===== config.mk =====
export PLATFORM = ihp-sg13g2
export DESIGN_NAME = mc_ctrl_fsm
export DESIGN_NICKNAME = d
export VERILOG_FILES = /design/src/rtl/mc_ctrl_fsm.sv
export SDC_FILE = /design/constraint.sdc
export NUM_CORES = 1
export LEC_CHECK = 0
export ABC_AREA = 0
export BUFFER_PORTS_ARGS = -buffer_cell sg13g2_buf_2
export CELL_PAD_IN_SITES_DETAIL_PLACEMENT = 1
export CELL_PAD_IN_SITES_GLOBAL_PLACEMENT = 1
export CORE_UTILIZATION = 45
export CTS_CLUSTER_DIAMETER = 100
export DETAILED_ROUTE_END_ITERATION = 10
export PLACE_DENSITY_LB_ADDON = 0.1
export SETUP_SLACK_MARGIN = 0.4
export SLEW_MARGIN = 20
export SYNTH_ARGS = -nofsm -noshare
export SYNTH_HDL_FRONTEND = slang
export SYNTH_SLANG_ARGS = --single-unit

===== constraint.sdc =====
create_clock -name clk -period 3.01 [get_ports clk]
set_clock_uncertainty 0.15 [all_clocks]
set_input_delay 0.602 -clock clk [delete_from_list [all_inputs] [get_ports clk]]
set_output_delay 0.602 -clock clk [all_outputs]
set_load 0.03 [all_outputs]

===== src/rtl/mc_ctrl_fsm.sv =====
// mc_ctrl_fsm: multicycle control unit.
// One instruction is in flight at a time. The state register advances through
// fetch, decode and per-class execute/writeback states. Datapath controls are
// a Moore decode of the current state, except the BEQ PC write, which follows
// the live ALU zero flag. Cycle and retired-instruction counters are kept for
// bring-up and debug.
module mc_ctrl_fsm #(
    parameter int         CNT_W   = 32,
    parameter logic [5:0] HALT_OP = 6'b111111
) (
    input  logic             clk,
    input  logic             reset,
    input  logic [5:0]       opcode,
    input  logic             zero,
    output logic             pc_we,
    output logic             iord,
    output logic             mem_we,
    output logic             ir_we,
    output logic             reg_we,
    output logic             reg_dst,
    output logic             mem_to_reg,
    output logic             alu_src_a,
    output logic [1:0]       alu_src_b,
    output logic [1:0]       alu_op,
    output logic [1:0]       pc_src,
    output logic [3:0]       state,
    output logic             halted,
    output logic             illegal_op,
    output logic [CNT_W-1:0] cyc_cnt,
    output logic [CNT_W-1:0] ret_cnt
);

    typedef enum logic [3:0] {
        S_IF   = 4'd0,
        S_ID   = 4'd1,
        S_MADR = 4'd2,
        S_MRD  = 4'd3,
        S_MWB  = 4'd4,
        S_MWR  = 4'd5,
        S_REX  = 4'd6,
        S_RWB  = 4'd7,
        S_BEQ  = 4'd8,
        S_JMP  = 4'd9,
        S_IEX  = 4'd10,
        S_IWB  = 4'd11,
        S_HALT = 4'd12
    } state_t;

    localparam logic [5:0] OP_RTYPE = 6'b000000;
    localparam logic [5:0] OP_LW    = 6'b100011;
    localparam logic [5:0] OP_SW    = 6'b101011;
    localparam logic [5:0] OP_BEQ   = 6'b000100;
    localparam logic [5:0] OP_J     = 6'b000010;
    localparam logic [5:0] OP_ADDI  = 6'b001000;

    state_t cur;

    // Raw (ungated) write enables from the state decode.
    logic pc_we_raw;
    logic mem_we_raw;
    logic ir_we_raw;
    logic reg_we_raw;
    logic illegal_raw;

    // Opcodes that have a dedicated execute path. HALT_OP is handled separately.
    function automatic logic is_supported(input logic [5:0] op);
        return (op == OP_RTYPE) || (op == OP_LW) || (op == OP_SW) ||
               (op == OP_BEQ) || (op == OP_J) || (op == OP_ADDI);
    endfunction

    // Next-state rule. HALT_OP is tested first so a HALT_OP that aliases a
    // supported opcode still parks the machine.
    function automatic state_t next_state(input state_t s, input logic [5:0] op);
        state_t n;
        n = S_IF;
        case (s)
            S_IF:   n = S_ID;
            S_ID: begin
                if (op == HALT_OP)       n = S_HALT;
                else if (op == OP_RTYPE) n = S_REX;
                else if (op == OP_LW)    n = S_MADR;
                else if (op == OP_SW)    n = S_MADR;
                else if (op == OP_BEQ)   n = S_BEQ;
                else if (op == OP_J)     n = S_JMP;
                else if (op == OP_ADDI)  n = S_IEX;
                else                     n = S_IF;
            end
            S_MADR: n = (op == OP_LW) ? S_MRD : S_MWR;
            S_MRD:  n = S_MWB;
            S_REX:  n = S_RWB;
            S_IEX:  n = S_IWB;
            S_MWB, S_MWR, S_RWB, S_BEQ, S_JMP, S_IWB: n = S_IF;
            S_HALT: n = S_HALT;
            default: n = S_IF;
        endcase
        return n;
    endfunction

    // An instruction retires on the edge leaving its final state, or on the
    // edge that enters HALT.
    function automatic logic retires(input state_t s, input logic [5:0] op);
        logic r;
        case (s)
            S_MWB, S_MWR, S_RWB, S_BEQ, S_JMP, S_IWB: r = 1'b1;
            S_ID:    r = (op == HALT_OP);
            default: r = 1'b0;
        endcase
        return r;
    endfunction

    // State register and debug counters; reset aborts any instruction in flight.
    always_ff @(posedge clk or posedge reset) begin
        if (reset) begin
            cur     <= S_IF;
            cyc_cnt <= '0;
            ret_cnt <= '0;
        end else begin
            cur <= next_state(cur, opcode);
            if (cur != S_HALT)
                cyc_cnt <= cyc_cnt + CNT_W'(1);
            if (retires(cur, opcode))
                ret_cnt <= ret_cnt + CNT_W'(1);
        end
    end

    // Moore decode of datapath controls from the current state.
    always_comb begin
        pc_we_raw   = 1'b0;
        mem_we_raw  = 1'b0;
        ir_we_raw   = 1'b0;
        reg_we_raw  = 1'b0;
        illegal_raw = 1'b0;
        iord        = 1'b0;
        reg_dst     = 1'b0;
        mem_to_reg  = 1'b0;
        alu_src_a   = 1'b0;
        alu_src_b   = 2'b00;
        alu_op      = 2'b00;
        pc_src      = 2'b00;
        halted      = 1'b0;
        case (cur)
            S_IF: begin
                ir_we_raw = 1'b1;
                pc_we_raw = 1'b1;
                alu_src_b = 2'b01;
            end
            S_ID: begin
                alu_src_b   = 2'b11;
                illegal_raw = !is_supported(opcode) && (opcode != HALT_OP);
            end
            S_MADR, S_IEX: begin
                alu_src_a = 1'b1;
                alu_src_b = 2'b10;
            end
            S_MRD: begin
                iord = 1'b1;
            end
            S_MWR: begin
                iord       = 1'b1;
                mem_we_raw = 1'b1;
            end
            S_MWB: begin
                reg_we_raw = 1'b1;
                reg_dst    = 1'b0;
                mem_to_reg = 1'b1;
            end
            S_REX: begin
                alu_src_a = 1'b1;
                alu_op    = 2'b10;
            end
            S_RWB: begin
                reg_we_raw = 1'b1;
                reg_dst    = 1'b1;
            end
            S_IWB: begin
                reg_we_raw = 1'b1;
                reg_dst    = 1'b0;
            end
            S_BEQ: begin
                alu_src_a = 1'b1;
                alu_op    = 2'b01;
                pc_src    = 2'b01;
                pc_we_raw = zero;
            end
            S_JMP: begin
                pc_src    = 2'b10;
                pc_we_raw = 1'b1;
            end
            S_HALT: begin
                halted = 1'b1;
            end
            default: begin
                halted = 1'b0;
            end
        endcase
    end

    // Enables and the illegal pulse are held low for the whole time reset is
    // asserted, even though the state register already reads IF.
    assign pc_we      = pc_we_raw   & ~reset;
    assign mem_we     = mem_we_raw  & ~reset;
    assign ir_we      = ir_we_raw   & ~reset;
    assign reg_we     = reg_we_raw  & ~reset;
    assign illegal_op = illegal_raw & ~reset;
    assign state      = cur;

endmodule

# Yosys cells after proc, flatten, opt, wreduce, memory -nomap -nowiden
# Cells that the tools add are included.
# op_classes
add_sub_neg,2
n_eq_ne,20
muxes,23
bitwise_logic,6
reduce_logical,15
# op_table
operator,n
"32-bit by 1-bit adder with 32-bit output, second input constant",2
4-bit two-way mux,7
4-bit case mux with 7 select lines,1
"4-bit == test, second input constant",5
"6-bit == test, second input constant",3
"4-bit by 3-bit == test with 1-bit output, second input constant",4
1-bit two-way mux,9
"4-bit by 2-bit == test with 1-bit output, second input constant",2
2-bit case mux with 2 select lines,2
"6-bit by 2-bit == test with 1-bit output, second input constant",1
"6-bit by 3-bit == test with 1-bit output, second input constant",1
"6-bit by 4-bit == test with 1-bit output, second input constant",1
6-bit zero test,1
"6-bit != test, second input constant",1
2-bit case mux with 3 select lines,1
2-bit OR reduction,3
6-bit OR reduction,1
1-bit bitwise AND,5
1-bit logical OR,5
"4-bit by 1-bit == test with 1-bit output, second input constant",1
4-bit zero test,1
"4-bit != test, second input constant",1
1-bit case mux with 2 select lines,2
4-bit OR reduction,1
other kinds (5),5
# word_totals
reg_bits,68
in_bits,9
out_inout_bits,84

# Longest topological paths before layout
# depth
ltp_word,10
ltp_mapped,7

# Worst setup path before layout
# OpenSTA, ideal clock, no wires.
# synth_timing
kind,register -> output
startpoint,reg cur[2] (netlist: state[2])
endpoint,out reg_we
arrival_time_ns,1.288
required_time_ns,2.258
slack_ns,0.970
stages_incl_launch_ff,6
n_path_buf,1
path_cell_list,dfrbpq_1 -> buf_1 -> nand2_1 -> nor3_1 -> a21oi_1 -> nor2_1
# synth_via
elab_chain_cells,4
# synth_lines
item,line_no,text
"start, declared",56,state_t cur;
"start signal, assigned",118,"cur <= next_state(cur, opcode);"
4-bit == test / 4-bit by 3-bit == test with 1-bit output (equally long branches),141,case (cur)
3-bit OR reduction (no source line) *,--,
1-bit two-way mux *,141,
1-bit bitwise AND *,203,assign reg_we = reg_we_raw & ~reset;
"end, declared",19,"output logic reg_we,"
# Every way passes the cells marked *; elsewhere a longest branch is shown, timed or not.

# Final worst setup path
# layout_timing
startpoint,in opcode[4]
endpoint,out illegal_op
# layout_via
elab_chain_cells,10
# layout_lines
item,line_no,text
"start, declared",13,"input logic [5:0] opcode,"
6-bit == test / 6-bit zero test (equally long branches),67,return (op == OP_RTYPE) || (op == OP_LW) || (op == OP_SW) ||
1-bit logical OR (3 in a row),67,
1-bit logical OR (2 in a row),68,(op == OP_BEQ) || (op == OP_J) || (op == OP_ADDI);
1-bit zero test,149,illegal_raw = !is_supported(opcode) && (opcode != HALT_OP);
1-bit logical AND *,149,
1-bit two-way mux *,141,
1-bit bitwise AND *,204,assign illegal_op = illegal_raw & ~reset;
"end, declared",28,"output logic illegal_op,"
# Marked as above.

==> metrics <==
clock-pin transition on the worst setup and hold timing paths=~30 ps; Port Buf Inserts=92; vias in the first global route=2846; # diodes=0; XOR/XNOR Fraction of Synth Area=between 10% and 20%; Pwr Total=approximately 2400 µW; max-fanout violation count=1; RePlAce Congestion=0.507; Seq/Total Area, Yosys=a little over half; Synth cell types=26; critical path launch point type=input port; Detail Route Antenna Nets=0; synthesis-stage register bit count=68; Max stage delay on crit path=about 290 ps; TritonCTS Sinks=~70; worst slew pin tran=around 420 ps; largest net degree at the start of global routing=17; Crit Path Max Fanout=5; worst r2r src=state[3]; kind of critical path=in2out; hold path startpoint=cyc_cnt[31]; DRT Metal2 WL=roughly 7300 µm; synthesized cell area=0.00611 mm²; mux share of post-synthesis cell area=0%; commonest non-fill, non-tap cell in the layout=buf_2; compound-cell area share of the yosys netlist=under 10%; I/O Pins=between 90 and 100; WL final=approximately 12000 µm; first-pass GRT wire length=a little under 20000 µm; critical path startpoint=opcode[4]; maximum clock frequency=around 0.46 GHz; Pwr Density=324 mW/mm²; DR top layer=Metal4; leakage power=around 0.36 µW; die height=152 µm; DRC Markers=0; Initial Util=between 40% and 50%; hold buffers post-CTS=0; final setup vio count=0; Max-Cap Viols=0; Synth-to-Final Area Change=21.4%; RSZ-0062 raised after global routing=no; largest family of logic cells by synthesized area=simple AND/OR/NAND/NOR gates; Metal3 wire len=4810 µm; nets=457; Yosys warning total=1; global-route usage over all layers=7.35%; # Post-CTS Setup Buffers=0; cts repair resizes=0; CTS buffer count=17; Mapped Avg Cell Area=between 15 and 20 µm²; Syn Nets=~340; Iter 0 DRT Violations=90; Die Width=between 150 and 200 µm; WL/cell=between 20 and 30 µm; critical path's slowest cell=nor3_1; final hold vios=0; HPWL after DPL=around 9200 µm; outcome=complete, but fails checks; crit path DAT=between 1000 and 1500 ps; total gr overflow=0; initial antenna violation count=0; peak supply drop=0.00285 V; CTS max path bufs=2; Clock Latency Late Sink=320 ps; post-route worst setup slack=roughly 830 ps; # rows=30; share of layout cells above drive strength 1=25.8%; violated checks=fanout limit; post-synthesis simple-gate area fraction=about a quarter; CTS tree=done; most frequent cells in the layout=buf_2, dfrbpq_1, xnor2_1, inv_1, nand3_1; via-per-instance ratio=around 5.8; worst hold margin=127 ps; crit-path cells=buf_2 -> nor3_1 -> a221oi_1 -> and4_1 -> buf_2; CTS H-tree depth=4; iteration count of the initial detailed-routing pass=4; routed via count=between 2000 and 3000; Placeable Area=around 0.013 mm²; worst path required time=roughly 2300 ps; Top cell by count, worst path=buf_2; crit end category=output pin; worst hold path class=reg2reg; Synth Instances=about 330; worst slack, placed=843 ps; setup tns final=0 ps; CTS root buf=buf_4; Metal4 wire len=a little under 70 µm; n_taps=0; Worst slew margin=approximately 83%; period utilisation layout=a little over 70%; min Tclk post-route=2180 ps; Slew Viols, Final=0; die area=about 0.023 mm²
## per-layer routing
metal | vias up | track usage (%)
Metal5 | - | 0
Metal4 | 0 | 0
Metal3 | 16 | 10.1
Metal2 | 1216 | 20.6
Metal1 | 1431 | -
## cell families (layout without fill, tap and decap cells)
family / Yosys count / after routing
buffers and inverters: 32 / 158
XOR/XNOR: 65 / 65
flip-flops: 68 / 68
AO/OA/AOI/OAI: 18 / 18
AND/OR/NAND/NOR: 149 / 149
## power breakdown
part           internal [µW]  switching (µW)  total [µW]
registers               1320            66.6        1390
clock network            411             261         672
logic                    127             214         341
## flip-flops by register name (all words and copies together), names as in the netlist
register  cells
cyc_cnt      32
ret_cnt      32
state         4
## synthesized netlist by cell type
| cell | count | area share, % |
|---|---|---|
| a21o_1 | 2 | 0.42 |
| a21oi_1 | 7 | 1.0 |
| a21oi_2 | 1 | 0.24 |
| a221oi_1 | 2 | 0.48 |
| and2_1 | 8 | 1.2 |
| and3_1 | 3 | 0.62 |
| and4_1 | 5 | 1.2 |
| buf_1 | 7 | 0.83 |
| buf_2 | 4 | 0.59 |
| buf_4 | 2 | 0.48 |
| dfrbpq_1 | 68 | 55 |
| inv_1 | 19 | 1.7 |
| nand2_1 | 20 | 2.4 |
| nand2b_1 | 6 | 0.89 |
| nand3_1 | 25 | 3.7 |
| nand4_1 | 20 | 3.6 |
| nor2_1 | 20 | 2.4 |
| nor2b_1 | 3 | 0.45 |
| nor3_1 | 17 | 2.5 |
| nor3_2 | 6 | 1.6 |
| nor4_1 | 10 | 1.8 |
| nor4_2 | 1 | 0.36 |
| o21ai_1 | 6 | 0.89 |
| or2_1 | 5 | 0.74 |
| xnor2_1 | 47 | 11 |
| xor2_1 | 18 | 4.3 |
## worst paths after layout
path / endpoint / cells past startpoint / slack [ps]
setup / recovery: illegal_op / 5 / 830
hold / removal: cyc_cnt[31] / 1 / 130
setup reg to reg: cyc_cnt[31] / 7 / 1050
hold reg to reg: cyc_cnt[31] / 1 / 130
max in group asynchronous: cyc_cnt[21] / 5 / 1500
min in group asynchronous: ret_cnt[5] / 2 / 500
## critical path: cells and delay by family
| family | cells | cell delay, ps |
|---|---|---|
| simple gates | 2 | 430 |
| compound gates | 1 | 200 |
| buf+inv | 2 | 190 |
## final cells by class
type | count | area (µm²)
flip-flops and latches | 68 | 3330
clock inverters | 12 | 65.3
fillers | 873 | 5760
repair buffers | 110 | 967
clock buffers | 17 | 392
multi-input cells | 232 | 2560
inverters | 19 | 103
## metrics by stage
step                      cell area, µm²  std cells  utilization (%)
after floorplan                     6110        332                -
after CTS                           7420        458             56.3
after global routing                7420        458             56.3
after global placement              6960        429             52.8
final                               7420        458             56.3
after detailed placement            6960        429             52.8
(Power assumes the default switching activity.)
